--- src/rtl/regfile_pkg.sv ---
// Shared constants and types for the register file.
// Optional feature macro: REGFILE_BYPASS_EN (write-to-read forwarding).
package regfile_pkg;

   localparam int DATA_W   = 16;
   localparam int ADDR_W   = 3;
   localparam int NUM_REGS = 2 ** ADDR_W;

   typedef logic [ADDR_W-1:0] reg_addr_t;
   typedef logic [DATA_W-1:0] reg_data_t;

endpackage

--- src/rtl/register_word.sv ---
// One storage word of the register file: an enabled register with
// asynchronous active-high clear.
module register_word
   import regfile_pkg::*;
#(
   parameter int W = DATA_W
) (
   input  logic         i_clk,
   input  logic         i_rst,
   input  logic         i_en,
   input  logic [W-1:0] i_d,
   output logic [W-1:0] o_q
);

   logic [W-1:0] r_q;

   // Clear on reset, otherwise capture the data when enabled.
   always_ff @(posedge i_clk or posedge i_rst) begin
      if (i_rst) begin
         r_q <= '0;
      end else if (i_en) begin
         r_q <= i_d;
      end
   end

   assign o_q = r_q;

endmodule

--- src/rtl/register_file.sv ---
// Register file: 2**ADDR_W words, one write port, two combinational read
// ports. R0 is hardwired to zero and has no storage.
// Optional feature macro: REGFILE_BYPASS_EN -- when defined, a pending
// write (WE=1, Rst=0, WAddr!=0) is forwarded to any read port addressing
// the same register before the clock edge. When undefined, a read of the
// register being written returns the old value until the edge.
module register_file
   import regfile_pkg::*;
#(
   parameter int DATA_W = regfile_pkg::DATA_W,
   parameter int ADDR_W = regfile_pkg::ADDR_W
) (
   input  logic              Clk,
   input  logic              Rst,
   input  logic              WE,
   input  logic [ADDR_W-1:0] WAddr,
   input  logic [DATA_W-1:0] WData,
   input  logic [ADDR_W-1:0] RAddrA,
   input  logic [ADDR_W-1:0] RAddrB,
   output logic [DATA_W-1:0] RDataA,
   output logic [DATA_W-1:0] RDataB
);

   localparam int N_REGS = 2 ** ADDR_W;

   logic [N_REGS-1:0]             w_wr_en;
   logic [N_REGS-1:0][DATA_W-1:0] w_regs;
   logic [DATA_W-1:0]             w_rdata_a;
   logic [DATA_W-1:0]             w_rdata_b;

   // One-hot write decode; R0 never gets an enable and reset blocks writes.
   always_comb begin
      w_wr_en = '0;
      for (int i = 1; i < N_REGS; i++) begin
         w_wr_en[i] = WE && !Rst && (WAddr == ADDR_W'(i));
      end
   end

   // R0 reads as constant zero.
   assign w_regs[0] = '0;

   // Storage for R1..R(N-1).
   for (genvar g = 1; g < N_REGS; g++) begin : g_word
      register_word #(
         .W (DATA_W)
      ) u_word (
         .i_clk (Clk),
         .i_rst (Rst),
         .i_en  (w_wr_en[g]),
         .i_d   (WData),
         .o_q   (w_regs[g])
      );
   end

   // Read port A mux, with optional forwarding of the pending write.
   always_comb begin
      w_rdata_a = w_regs[RAddrA];
`ifdef REGFILE_BYPASS_EN
      if (WE && !Rst && (WAddr != '0) && (WAddr == RAddrA)) begin
         w_rdata_a = WData;
      end
`endif
   end

   // Read port B mux, with optional forwarding of the pending write.
   always_comb begin
      w_rdata_b = w_regs[RAddrB];
`ifdef REGFILE_BYPASS_EN
      if (WE && !Rst && (WAddr != '0) && (WAddr == RAddrB)) begin
         w_rdata_b = WData;
      end
`endif
   end

   assign RDataA = w_rdata_a;
   assign RDataB = w_rdata_b;

endmodule

--- config.mk ---
export PLATFORM = asap7
export DESIGN_NAME = register_file
export DESIGN_NICKNAME = d
export VERILOG_FILES = /design/src/rtl/regfile_pkg.sv /design/src/rtl/register_word.sv /design/src/rtl/register_file.sv
export SDC_FILE = /design/constraint.sdc
export NUM_CORES = 1
export LEC_CHECK = 0
export ABC_AREA = 1
export BUFFER_PORTS_ARGS = -buffer_cell BUFx3_ASAP7_75t_R
export CAP_MARGIN = 40
export CORE_MARGIN = 1
export CORE_UTILIZATION = 55
export CORNER = WC
export DETAILED_ROUTE_END_ITERATION = 8
export GPL_TIMING_DRIVEN = 0
export PLACE_DENSITY = 0.84
export SLEW_MARGIN = 20
export SYNTH_ARGS = -nofsm -noshare
export SYNTH_HDL_FRONTEND = slang
export SYNTH_SLANG_ARGS = --single-unit
--- constraint.sdc ---
# times in ps, capacitances in fF
create_clock -name Clk -period 1210 [get_ports Clk]
set_input_delay 121 -clock Clk [delete_from_list [all_inputs] [get_ports Clk]]
set_output_delay 121 -clock Clk [all_outputs]
set_load 1 [all_outputs]
**After elaboration in Yosys (flattened, before gate mapping)**

Cells that the tools add are included.

- Flip-flop bits (word level): 112
- Latch bits: 0
- Memory bits (writable): 0
- Bits in read-only memories: 0
- Output and inout bits: 32
- Word-level logic and storage cells: 29
- Memories: 0

- $add $sub $neg: 0
- $mul: 0
- Divide/modulo/power cells: 0
- Magnitude comparators: 2
- Eq/ne operators: 7
- Shift-type cells: 0
- Mux-type cells: 4
- Bitwise operators: 0
- Reductions and logical operators: 9

Operator list:

| kind | number |
|---|---|
| 16-bit binary-select mux with 3-bit select | 2 |
| 16-bit two-way mux | 2 |
| 3-bit equality test (second input constant) | 4 |
| 1-bit logical AND | 8 |
| 3-bit by 4-bit less-than comparator with 1-bit output (second input constant) | 2 |
| 3-bit by 2-bit equality test with 1-bit output (second input constant) | 2 |
| 3-bit by 1-bit equality test with 1-bit output (second input constant) | 1 |
| 1-bit zero test | 1 |

**Depth between registers and ports, before layout**

Gate-level depths: netlist of run 1.

- Depth in word-level cells: 3
- Mapped depth: 7

**Hierarchy**

Synthesis of run 1 repeated with hierarchy kept, for this count alone.

- Cells, all modules: 983
- Area total of the unflattened synthesis: 129.777 um^2

By module, submodules not included:

| module | times used | cells an instance | area each (um^2) | seq. area each (um^2) |
|---|---|---|---|---|
| register_word | 7 | 70 | 11.168 | 6.065 |
| register_file | 1 | 493 | 51.599 | 0.000 |

**Worst setup path after synthesis of run 1**

OpenSTA, ideal clock, no wires.

- Kind: input port to output port
- From: in RAddrA[2]
- To: out RDataA[0]
- Arrival time: 295.9 ps
- Data required time: 1089.0 ps
- Slack: 793.1 ps
- Stages on the path: 5
- Buffers on the path: 2
- Path through: BUFx4f > INVx2 > BUFx4f > OAI21x1 > NAND2x1

- Cells in the longest elaborated chain, start to end: 2

Ends and longest elaborated chain:

| what | RTL line | text |
|---|---|---|
| start: declaration | register_file.sv:18 | `input logic [ADDR_W-1:0] RAddrA,` |
| 16-bit binary-select mux with 3-bit select | register_file.sv:57 | `w_rdata_a = w_regs[RAddrA];` |
| 16-bit two-way mux (implied by the code) | register_file.sv:57 |  |
| end: declaration | register_file.sv:20 | `output logic [DATA_W-1:0] RDataA,` |

Every way passes these cells. The select of a mux whose other input is x is not followed.

**Final worst setup path of run 1**

- From: in RAddrB[1]
- To: out RDataB[6]

- Cells in the longest elaborated chain, start to end: 2

Ends and longest elaborated chain:

| what | RTL line | text |
|---|---|---|
| start: declaration | register_file.sv:19 | `input logic [ADDR_W-1:0] RAddrB,` |
| 16-bit binary-select mux with 3-bit select | register_file.sv:67 | `w_rdata_b = w_regs[RAddrB];` |
| 16-bit two-way mux (implied by the code) | register_file.sv:67 |  |
| end: declaration | register_file.sv:21 | `output logic [DATA_W-1:0] RDataB` |

Every way passes these cells. The select of a mux whose other input is x is not followed.

==> run_results.csv, run 1 <==
group,metric,value,unit
detailed_routing,drtAntennaViolNets,0,
critical_path,start_kind,"primary input",
grt,grt_usage,13.0,%
cts,worstSkewPairLatency,101,ps
logic_synthesis,syn_area,125,um2
cts,cts.sinks,112,
floorplan,die_area,292,um2
cells_and_area,area_delta_synth_final,12.8,%
cells_and_area,largest_reg_flops,112,
timing,min_period,536,ps
cells_and_area,final_util,63.3,%
logic_synthesis,netlist.area_leader.share,34.0,%
critical_path,crit_arrival,415,ps
power,ir_worst_vdd,0.787,mV
timing,skew,0,ps
cells_and_area,drive_gt1_share,20.4,%
logic_synthesis,ys_ff_latch,112,
detailed_routing,wl_per_cell,2.34,um
cts,cts_hold_repair.buffers,0,
cells_and_area,nets,1193,
timing,fmax,1860,MHz
placed_design,place_ws,685,ps
cells_and_area,stdcell_count,1280,
detailed_routing,via_per_inst,7.34,
timing,whs,31.7,ps
floorplan,initial_utilization,56.1,%
timing,finalWorstSetupSlack,674,ps
grt,grt_pass1_vias,8315,
logic_synthesis,ys_warn_count,1,
power,p_leak,1320,nW
outcome,status,"complete, no violations",
logic_synthesis,synth.distinct_cells,19,
floorplan,ios,60,
timing,post-route-period-util,44.3,%
timing,rsz0062_at_grt,"no",
power,powerDensity,1890,mW/mm2
floorplan,rows,55,
detailed_routing,dr.pass1.iters,4,
cts,cts_htree_levels,3,
critical_path,worstSetupEndpointType,"primary output",
timing,fin_setup_tns,0,ps
cts,cts_tree,"built",
placed_design,gp_congestion,0.577,
logic_synthesis,synth_common_cells,"OAI21x1 (352), INVx1 (132), DFFASRHQNx1 (112), NAND2x1 (96), AND2x2 (65)",
placed_design,io_buffers,57,
cts,clockBufferDepth,2,
power,power,0.267,mW
grt,grt-ovfl-total,0,
cells_and_area,stdcell_area,141,um2
timing,setup_viol,0,
logic_synthesis,ys_top_cells_by_area,"DFFASRHQNx1 (34%), OAI21x1 (33%), NAND2x1 (6.7%), INVx1 (4.6%), AND2x2 (4.5%)",
critical_path,reg2reg_slack,1002,ps
grt,grt_pass1_wl,4630,um
critical_path,r2r_cells,3,
floorplan,chipWidth,17.1,um
cts,cts_setup_buffers,0,
timing,slew_viol_final,0,
logic_synthesis,synth_area_per_cell,0.127,um2
logic_synthesis,yosysMostFrequentCell,"OAI21x1",
cells_and_area,num_antenna_cells,0,
cts,clk_pin_slew_worst_paths,53,ps
grt,grt_max_degree,34,
run,max_cap_violations,0,
detailed_routing,drt-initial-drc-count,134,
critical_path,worstPathMaxFanout,10,
detailed_routing,routed_wl,3000,um
placed_design,placed_cell_area,139,um2
detailed_routing,vias,9393,
timing,worst_pin_slew,172,ps
logic_synthesis,yosysSeqAreaShare,34.0,%
detailed_routing,drc,0,
logic_synthesis,synth-main-ff-cell,"DFFASRHQNx1",
floorplan,die-height,17.1,um
timing,hold_viol_final,0,
placed_design,place_hpwl,2420,um
cts,root_buffer,"BUFx4",
min_path,hold_path_class,"primary input to async pin",
floorplan,core_area,223,um2
placed_design,placed_cells,1264,
logic_synthesis,synthCells,983,
cts,cts_made_buffers,9,
critical_path,cp.required,1089,ps
logic_synthesis,yosys.area.top_type,"DFFASRHQNx1",
critical_path,worstSetupPathType,"primary input to primary output",
logic_synthesis,async_flop_share,100,%
cts,cts_resized,0,
timing,slew_headroom,46.4,%
final cells by class:
class | count | area, um2
sequential | 112 | 42.5
clock inverter | 6 | 0.816
clock buffer | 10 | 1.12
inverter | 144 | 6.58
timing repair buffer | 60 | 5.95
tie | 112 | 4.90
buffer | 72 | 6.90
tap | 110 | 3.21
fill | 1163 | 81.9
multi-input combinational | 654 | 69.1
cells by family after synthesis:
kind of cell,after synthesis,synth area share (%)
other cells,1,0.0350
flops,112,34.0
compound gates,384,35.8
simple gates,270,19.4
buf+inv,216,10.7
routing by layer:
layer	track usage, %	wire (um)
M7	0	0
M6	0	0
M5	2.52	71
M4	2.57	345
M3	28.8	1630
M2	28.9	952
worst max-delay path: stages:
cell     delay, ps
BUFx3           25
INVx1           41
BUFx2           82
NAND2x1         27
AOI21x1         26
OAI21x1         26
NAND2x1         31
BUFx3           31
cells in the final DEF, fill, tap and decap left out, types with 2 or more instances in the layout:
master,synthesis,final
DFFASRHQNx1,112,112
AND2x2,65,65
TIEHIx1,1,112
INVx1,132,131
NOR2x2,3,3
BUFx6f,9,9
AOI21x1,32,32
BUFx2,21,21
INVx4,0,3
NOR2x1,64,64
BUFx4,0,9
BUFx16f,0,3
INVx3,4,4
AND3x1,32,32
OAI21x1,352,352
NAND2x2,9,9
INVx5,0,2
BUFx3,34,91
NAND2x1,96,96
BUFx4f,7,7
INVx2,8,8
report_power, final:
part           internal [mW]  total (mW)  switching, mW  leakage, nW
clock                 0.0160      0.0472         0.0312         29.5
sequential            0.0929       0.101        0.00760          248
combinational         0.0440       0.119         0.0742         1040
total                  0.153       0.267          0.113         1320
path summary, 6_finish.rpt:
kind                                      endpoint                     from
hold / removal             g_word[1].u_word.o_q[9]                      Rst
hold reg to reg            g_word[1].u_word.o_q[0]  g_word[1].u_word.o_q[0]
max in group asynchronous  g_word[7].u_word.o_q[2]                      Rst
setup reg to reg           g_word[6].u_word.o_q[5]  g_word[6].u_word.o_q[5]
setup / recovery                         RDataB[6]                RAddrB[1]
min in group Clk           g_word[3].u_word.o_q[4]                 WData[4]
No activity file was read; power rests on OpenSTA's default activity.
==> run 2, diff against run 1 <==
--- a/config.mk
+++ b/config.mk
@@ -13,7 +13,7 @@
 export CORNER = WC
 export DETAILED_ROUTE_END_ITERATION = 8
 export GPL_TIMING_DRIVEN = 0
-export PLACE_DENSITY = 0.84
+export PLACE_DENSITY = 0.87
 export SLEW_MARGIN = 20
 export SYNTH_ARGS = -nofsm -noshare
 export SYNTH_HDL_FRONTEND = slang
==> constraint.sdc (replaced) <==
# times in ps, capacitances in fF
create_clock -name Clk -period 450 [get_ports Clk]
set_input_delay 45 -clock Clk [delete_from_list [all_inputs] [get_ports Clk]]
set_output_delay 45 -clock Clk [all_outputs]
set_load 1 [all_outputs]
==> run 2 against run 1 <==
Compared with the run above: cell count about the same; via count grew 0.22%; final area hardly changed; setup slack worse by 640 ps; clock-buffer cell count is 1 higher; critical path type is now flop to primary output; sequential cell count did not move; combinational power rose to 2.7 times the previous value; core utilization is essentially flat; power grew to 2.7 times the previous value; clock skew is the same.
==> run_results.csv, run 2 (synthesis results as in run 1) <==
group,metric,value,unit
detailed_routing,drc,0,
cts,cts_made_buffers,9,
placed_design,gp_congestion,0.583,
timing,rsz0062_at_grt,"no",
cts,cts.sinks,112,
grt,grt-ovfl-total,0,
cts,cts_htree_levels,3,
timing,fmax,2380,MHz
cts,cts_resized,0,
critical_path,worstSetupPathType,"flop to primary output",
detailed_routing,routed_wl,2990,um
timing,hold_viol_final,0,
cells_and_area,drive_gt1_share,20.5,%
timing,skew,0,ps
critical_path,start_kind,"flop",
timing,worst_pin_slew,172,ps
cts,cts_tree,"built",
critical_path,crit_arrival,374,ps
cts,root_buffer,"BUFx4",
timing,post-route-period-util,93.2,%
grt,grt_pass1_vias,8388,
floorplan,rows,55,
cells_and_area,largest_reg_flops,112,
critical_path,timing.rr.start,"g_word[4].u_word.o_q[3]",
power,ir_worst_vdd,1.74,mV
placed_design,place_hpwl,2380,um
detailed_routing,drt-initial-drc-count,147,
placed_design,placed_cells,1263,
cts,clockBufferDepth,2,
cts,cts_setup_buffers,0,
critical_path,rr_endpoint,"g_word[4].u_word.o_q[3]",
floorplan,chipWidth,17.1,um
cells_and_area,stdcell_count,1281,
cells_and_area,stdcell_area,141,um2
floorplan,die_area,292,um2
cts,worstSkewPairLatency,101,ps
placed_design,placed_cell_area,139,um2
floorplan,core_area,223,um2
power,p_leak,1320,nW
cells_and_area,nets,1194,
critical_path,worstSetupEndpointType,"primary output",
detailed_routing,wl_per_cell,2.33,um
power,power,0.721,mW
timing,setup_viol,0,
cells_and_area,num_antenna_cells,0,
floorplan,ios,60,
cells_and_area,area_delta_synth_final,12.9,%
critical_path,cp.required,405,ps
detailed_routing,m3WireLength,1630,um
critical_path,worstPathMaxFanout,3,
placed_design,io_buffers,57,
timing,slew_headroom,46.4,%
timing,min_period,419,ps
grt,grt_pass1_wl,4560,um
grt,grt_max_degree,47,
grt,grt_usage,12.8,%
cts,clk_pin_slew_worst_paths,53,ps
detailed_routing,vias,9414,
floorplan,die-height,17.1,um
outcome,status,"complete, no violations",
detailed_routing,via_per_inst,7.35,
critical_path,reg2reg_slack,241,ps
cells_and_area,final_common_cell,"OAI21x1",
timing,fin_setup_tns,0,ps
min_path,hold_path_class,"primary input to async pin",
timing,slew_viol_final,0,
run,max_cap_violations,0,
critical_path,r2r_cells,3,
cts,cts_hold_repair.buffers,2,
power,powerDensity,5110,mW/mm2
cells_and_area,mostFrequentLayoutCells,"OAI21x1 (352), INVx1 (131), DFFASRHQNx1 (112), TIEHIx1 (112), NAND2x1 (96)",
detailed_routing,dr_wl_m4,327,um
detailed_routing,dr.pass1.iters,4,
critical_path,startpoint,"g_word[4].u_word.o_q[3]",
detailed_routing,drtAntennaViolNets,0,
detailed_routing,wl_m2,939,um
floorplan,initial_utilization,56.1,%
## run 2: cell count changes in the layout (fill, tap and decap cells not counted), sizes merged
cell | previous run | this run
BUF | 142 | 144
INV | 149 | 148
## run 2: how the worst max path moves through the flow
| stage | to | slack, ps | cells past startpoint |
|---|---|---|---|
| after floorplan | g_word[1].u_word.o_q[0] | 155 | 1 |
| after global placement | g_word[3].u_word.o_q[7] | 48 | 2 |
| after detailed placement | RDataA[1] | 85 | 8 |
| after CTS | RDataB[3] | 33 | 6 |
| after global routing | RDataB[3] | 13 | 6 |
| final | RDataB[3] | 31 | 6 |
## run 2: metrics by stage
| step | util, % | setup slack, ps | hold slack, ps |
|---|---|---|---|
| 6_report | 63.3 | 30.7 | 7.39 |
| 5_1_grt | 63.3 | 13.0 | 5.51 |
| 4_1_cts | 63.3 | 32.7 | 7.55 |
| 3_5_place_dp | 62.3 | 84.5 | 72.0 |
| 3_3_place_gp | 61.9 | 48.1 | 96.9 |
| 2_1_floorplan | - | 155 | 88.8 |
## run 2: report_power, final
part	switching (mW)	total (mW)	internal (mW)	leakage [nW]
Clock	0.0844	0.133	0.0485	32.4
Sequential	0.0209	0.271	0.250	248
Combinational	0.198	0.317	0.118	1040
Total	0.304	0.721	0.416	1320
## run 2: worst max-delay path: stages, from the launching register on
cell         delay (ps)
DFFASRHQNx1          98
INVx1                41
OAI21x1              25
NOR2x1               25
OAI21x1              21
NAND2x1              28
BUFx3                32
## run 2: cell type report
type                    instances  area [um2]
clock inverters                 5       0.773
flip-flops and latches        112        42.5
multi-input cells             654        69.1
tie cells                     112        4.90
clock buffers                  11        1.30
plain buffers                  72        6.90
repair buffers                 61        5.89
well taps                     110        3.21
inverters                     144        6.60
fillers                      1159        81.8
## run 2: routing by layer
layer,track usage (%),share of wire (%)
M3,29.1,55
M7,0,0
M2,28.1,31
M6,0,0
M5,3.09,2.9
M4,1.81,11
==> run 3, diff against run 2 <==
--- a/config.mk
+++ b/config.mk
@@ -14,6 +14,7 @@
 export DETAILED_ROUTE_END_ITERATION = 8
 export GPL_TIMING_DRIVEN = 0
 export PLACE_DENSITY = 0.87
+export REMOVE_ABC_BUFFERS = 1
 export SLEW_MARGIN = 20
 export SYNTH_ARGS = -nofsm -noshare
 export SYNTH_HDL_FRONTEND = slang
==> constraint.sdc (replaced) <==
# times in ps, capacitances in fF
create_clock -name Clk -period 370 [get_ports Clk]
set_input_delay 37 -clock Clk [delete_from_list [all_inputs] [get_ports Clk]]
set_output_delay 37 -clock Clk [all_outputs]
set_load 1 [all_outputs]
==> run 3 against run 2 <==
Compared with the run above: the run now ends with negative setup slack unresolved; non-clock buffer count is 76 higher; sequential share of layout area shrank 2.1 points; register-to-register slack worse by 120 ps; clock-buffer cell count shrank 1; sequential cell count is the same; cell count is 5.9% higher; critical path type unchanged; critical endpoint is now RDataB[2].
==> run_results.csv, run 3 (synthesis results as in run 1) <==
group,metric,value,unit
cts,cts.sinks,112,
power,power,0.922,mW
timing,worst_pin_slew,213,ps
grt,grt_usage,12.6,%
placed_design,gp_congestion,0.529,
placed_design,io_buffers,59,
timing,min_period,398,ps
detailed_routing,drc,0,
timing,slew_headroom,33.4,%
cts,cts_htree_levels,3,
cells_and_area,drive_gt1_share,31.9,%
grt,grt-ovfl-total,0,
cts,clk_pin_slew_worst_paths,49,ps
detailed_routing,dr.pass1.iters,4,
cells_and_area,num_antenna_cells,0,
timing,post-route-period-util,108,%
grt,grt_use_m2,28.2,%
floorplan,core_area,223,um2
critical_path,worstPathMaxFanout,3,
min_path,hold_path_class,"primary input to flop",
power,p_sw,0.380,mW
placed_design,place_hpwl,1780,um
cts,worstSkewPairLatency,100,ps
critical_path,worstSetupPathType,"flop to primary output",
floorplan,die-height,17.1,um
power,power_frac_seq,36.4,%
critical_path,crit_chain,"AND2x2, NOR2x1, OAI21x1, NAND2x1, BUFx3",
cts,cts_tree,"built",
detailed_routing,routed_wl,2940,um
grt,m4_usage,2.18,%
critical_path,crit_path_top_delay_cell,"DFFASRHQNx1",
floorplan,ios,60,
power,ir_worst_vdd,2.15,mV
power,powerDensity,6090,mW/mm2
timing,fmax,2510,MHz
power,intPower,0.541,mW
timing,finalWorstSetupSlack,-28.5,ps
cts,clockBufferDepth,2,
critical_path,cp.required,333,ps
detailed_routing,via_per_inst,7.19,
critical_path,cp_num_buf_inv,1,
cells_and_area,seq_area,42.5,um2
cells_and_area,final_common_cell,"OAI21x1",
critical_path,crit_arrival,361,ps
placed_design,place_ws,-139,ps
cells_and_area,multi_input_area,69.1,um2
cells_and_area,nFillCells,915,
detailed_routing,drtAntennaViolNets,0,
critical_path,worstSetupEndpointType,"primary output",
power,clkPwrFrac,14.7,%
cells_and_area,largest_reg_flops,112,
grt,grt_max_degree,50,
cells_and_area,mostFrequentLayoutCells,"OAI21x1 (352), BUFx2 (116), DFFASRHQNx1 (112), TIEHIx1 (112), NAND2x1 (96)",
timing,skew,0,ps
power,netSwitchingFraction,41.2,%
cells_and_area,area_delta_synth_final,21.2,%
detailed_routing,wl_per_cell,2.17,um
cells_and_area,final_util,68.0,%
timing,setup_viol,32,
floorplan,initial_utilization,56.1,%
grt,grt_pass1_wl,4610,um
outcome,violations,"negative setup slack",
floorplan,die_area,292,um2
detailed_routing,drt-initial-drc-count,169,
floorplan,rows,55,
timing,hold_viol_final,0,
outcome,status,"complete, but fails checks",
timing,whs,1.74,ps
floorplan,chipWidth,17.1,um
critical_path,start_kind,"flop",
grt,grt_use_m3,28.2,%
critical_path,crit_family,"flip-flops",
grt,top_usage_layer,"M2",
detailed_routing,vias,9743,
run,max_cap_violations,0,
power,pwr-share-comb,48.9,%
timing,rsz0062_at_grt,"yes",
grt,grt_pass1_vias,8897,
critical_path,critPathMaxStageDelay,113,ps
cts,root_buffer,"BUFx4",
cts,cts_made_buffers,9,
cells_and_area,nets,1270,
power,p_leak,1530,nW
timing,slew_viol_final,0,
## run 3: cell types whose count changed in the layout (fill, tap and decap cells not counted), sizes merged
cell     change
BUF         +75
CKINVDC      -1
INV          +1
## run 3: routing by layer
| metal | routed length [um] | up-vias |
|---|---|---|
| M1 | - | 3556 |
| M2 | 835 | 5264 |
| M3 | 1580 | 853 |
| M4 | 453 | 66 |
| M5 | 66 | 2 |
| M6 | 0 | 2 |
| M7 | 3 | - |
## run 3: final timing paths
kind | from | end | slack (ps) | depth (start not counted)
worst max-delay path | g_word[6].u_word.o_q[2] | RDataB[2] | -28 | 5
worst min-delay path | WData[7] | g_word[2].u_word.o_q[7] | 2 | 3
worst max register to register | g_word[3].u_word.o_q[8] | g_word[3].u_word.o_q[8] | 119 | 5
worst min register to register | g_word[1].u_word.o_q[9] | g_word[1].u_word.o_q[9] | 95 | 3
max in group asynchronous | Rst | g_word[3].u_word.o_q[12] | 164 | 7
min in group asynchronous | Rst | g_word[3].u_word.o_q[13] | 5 | 4
## run 3: worst min-delay path, stage by stage
cell,delay [ps]
BUFx3,21
INVx1,52
OAI21x1,23
## run 3: power groups by stage
stage	clock (mW)	sequential (mW)	combinational, mW
after floorplan	0	0.333	0.300
after global routing	0.141	0.339	0.472
final	0.136	0.336	0.451
after global placement	0	0.335	0.365
after CTS	0.135	0.335	0.433
after detailed placement	0	0.335	0.382
## run 3: cell type report
type / instances / area share (%)
tap: 110 / 2.12
timing repair buffer: 209 / 14.7
multi-input combinational: 654 / 45.6
sequential: 112 / 28.0
inverter: 144 / 5.39
clock buffer: 10 / 0.654
tie: 112 / 3.23
clock inverter: 5 / 0.269
## run 3: repair_timing
| action | CTS | global route |
|---|---|---|
| pin swaps | 47 | 33 |
| hold buffers | 16 | 0 |
| gates resized for setup | 113 | 3 |
| hold endpoints to repair | 96 | 0 |
| setup buffers | 81 | 21 |
| gates cloned | 3 | 0 |
| setup endpoints to repair | 32 | 32 |
## run 3: stage by stage
step | cells | setup TNS, ps | instance area [um2]
final | 1356 | -603 | 152
after global routing | 1356 | -892 | 152
after CTS | 1335 | -492 | 150
after detailed placement | 1220 | -3413 | 139
after global placement | 1191 | -73889 | 131
after floorplan | 1022 | -30334 | 123
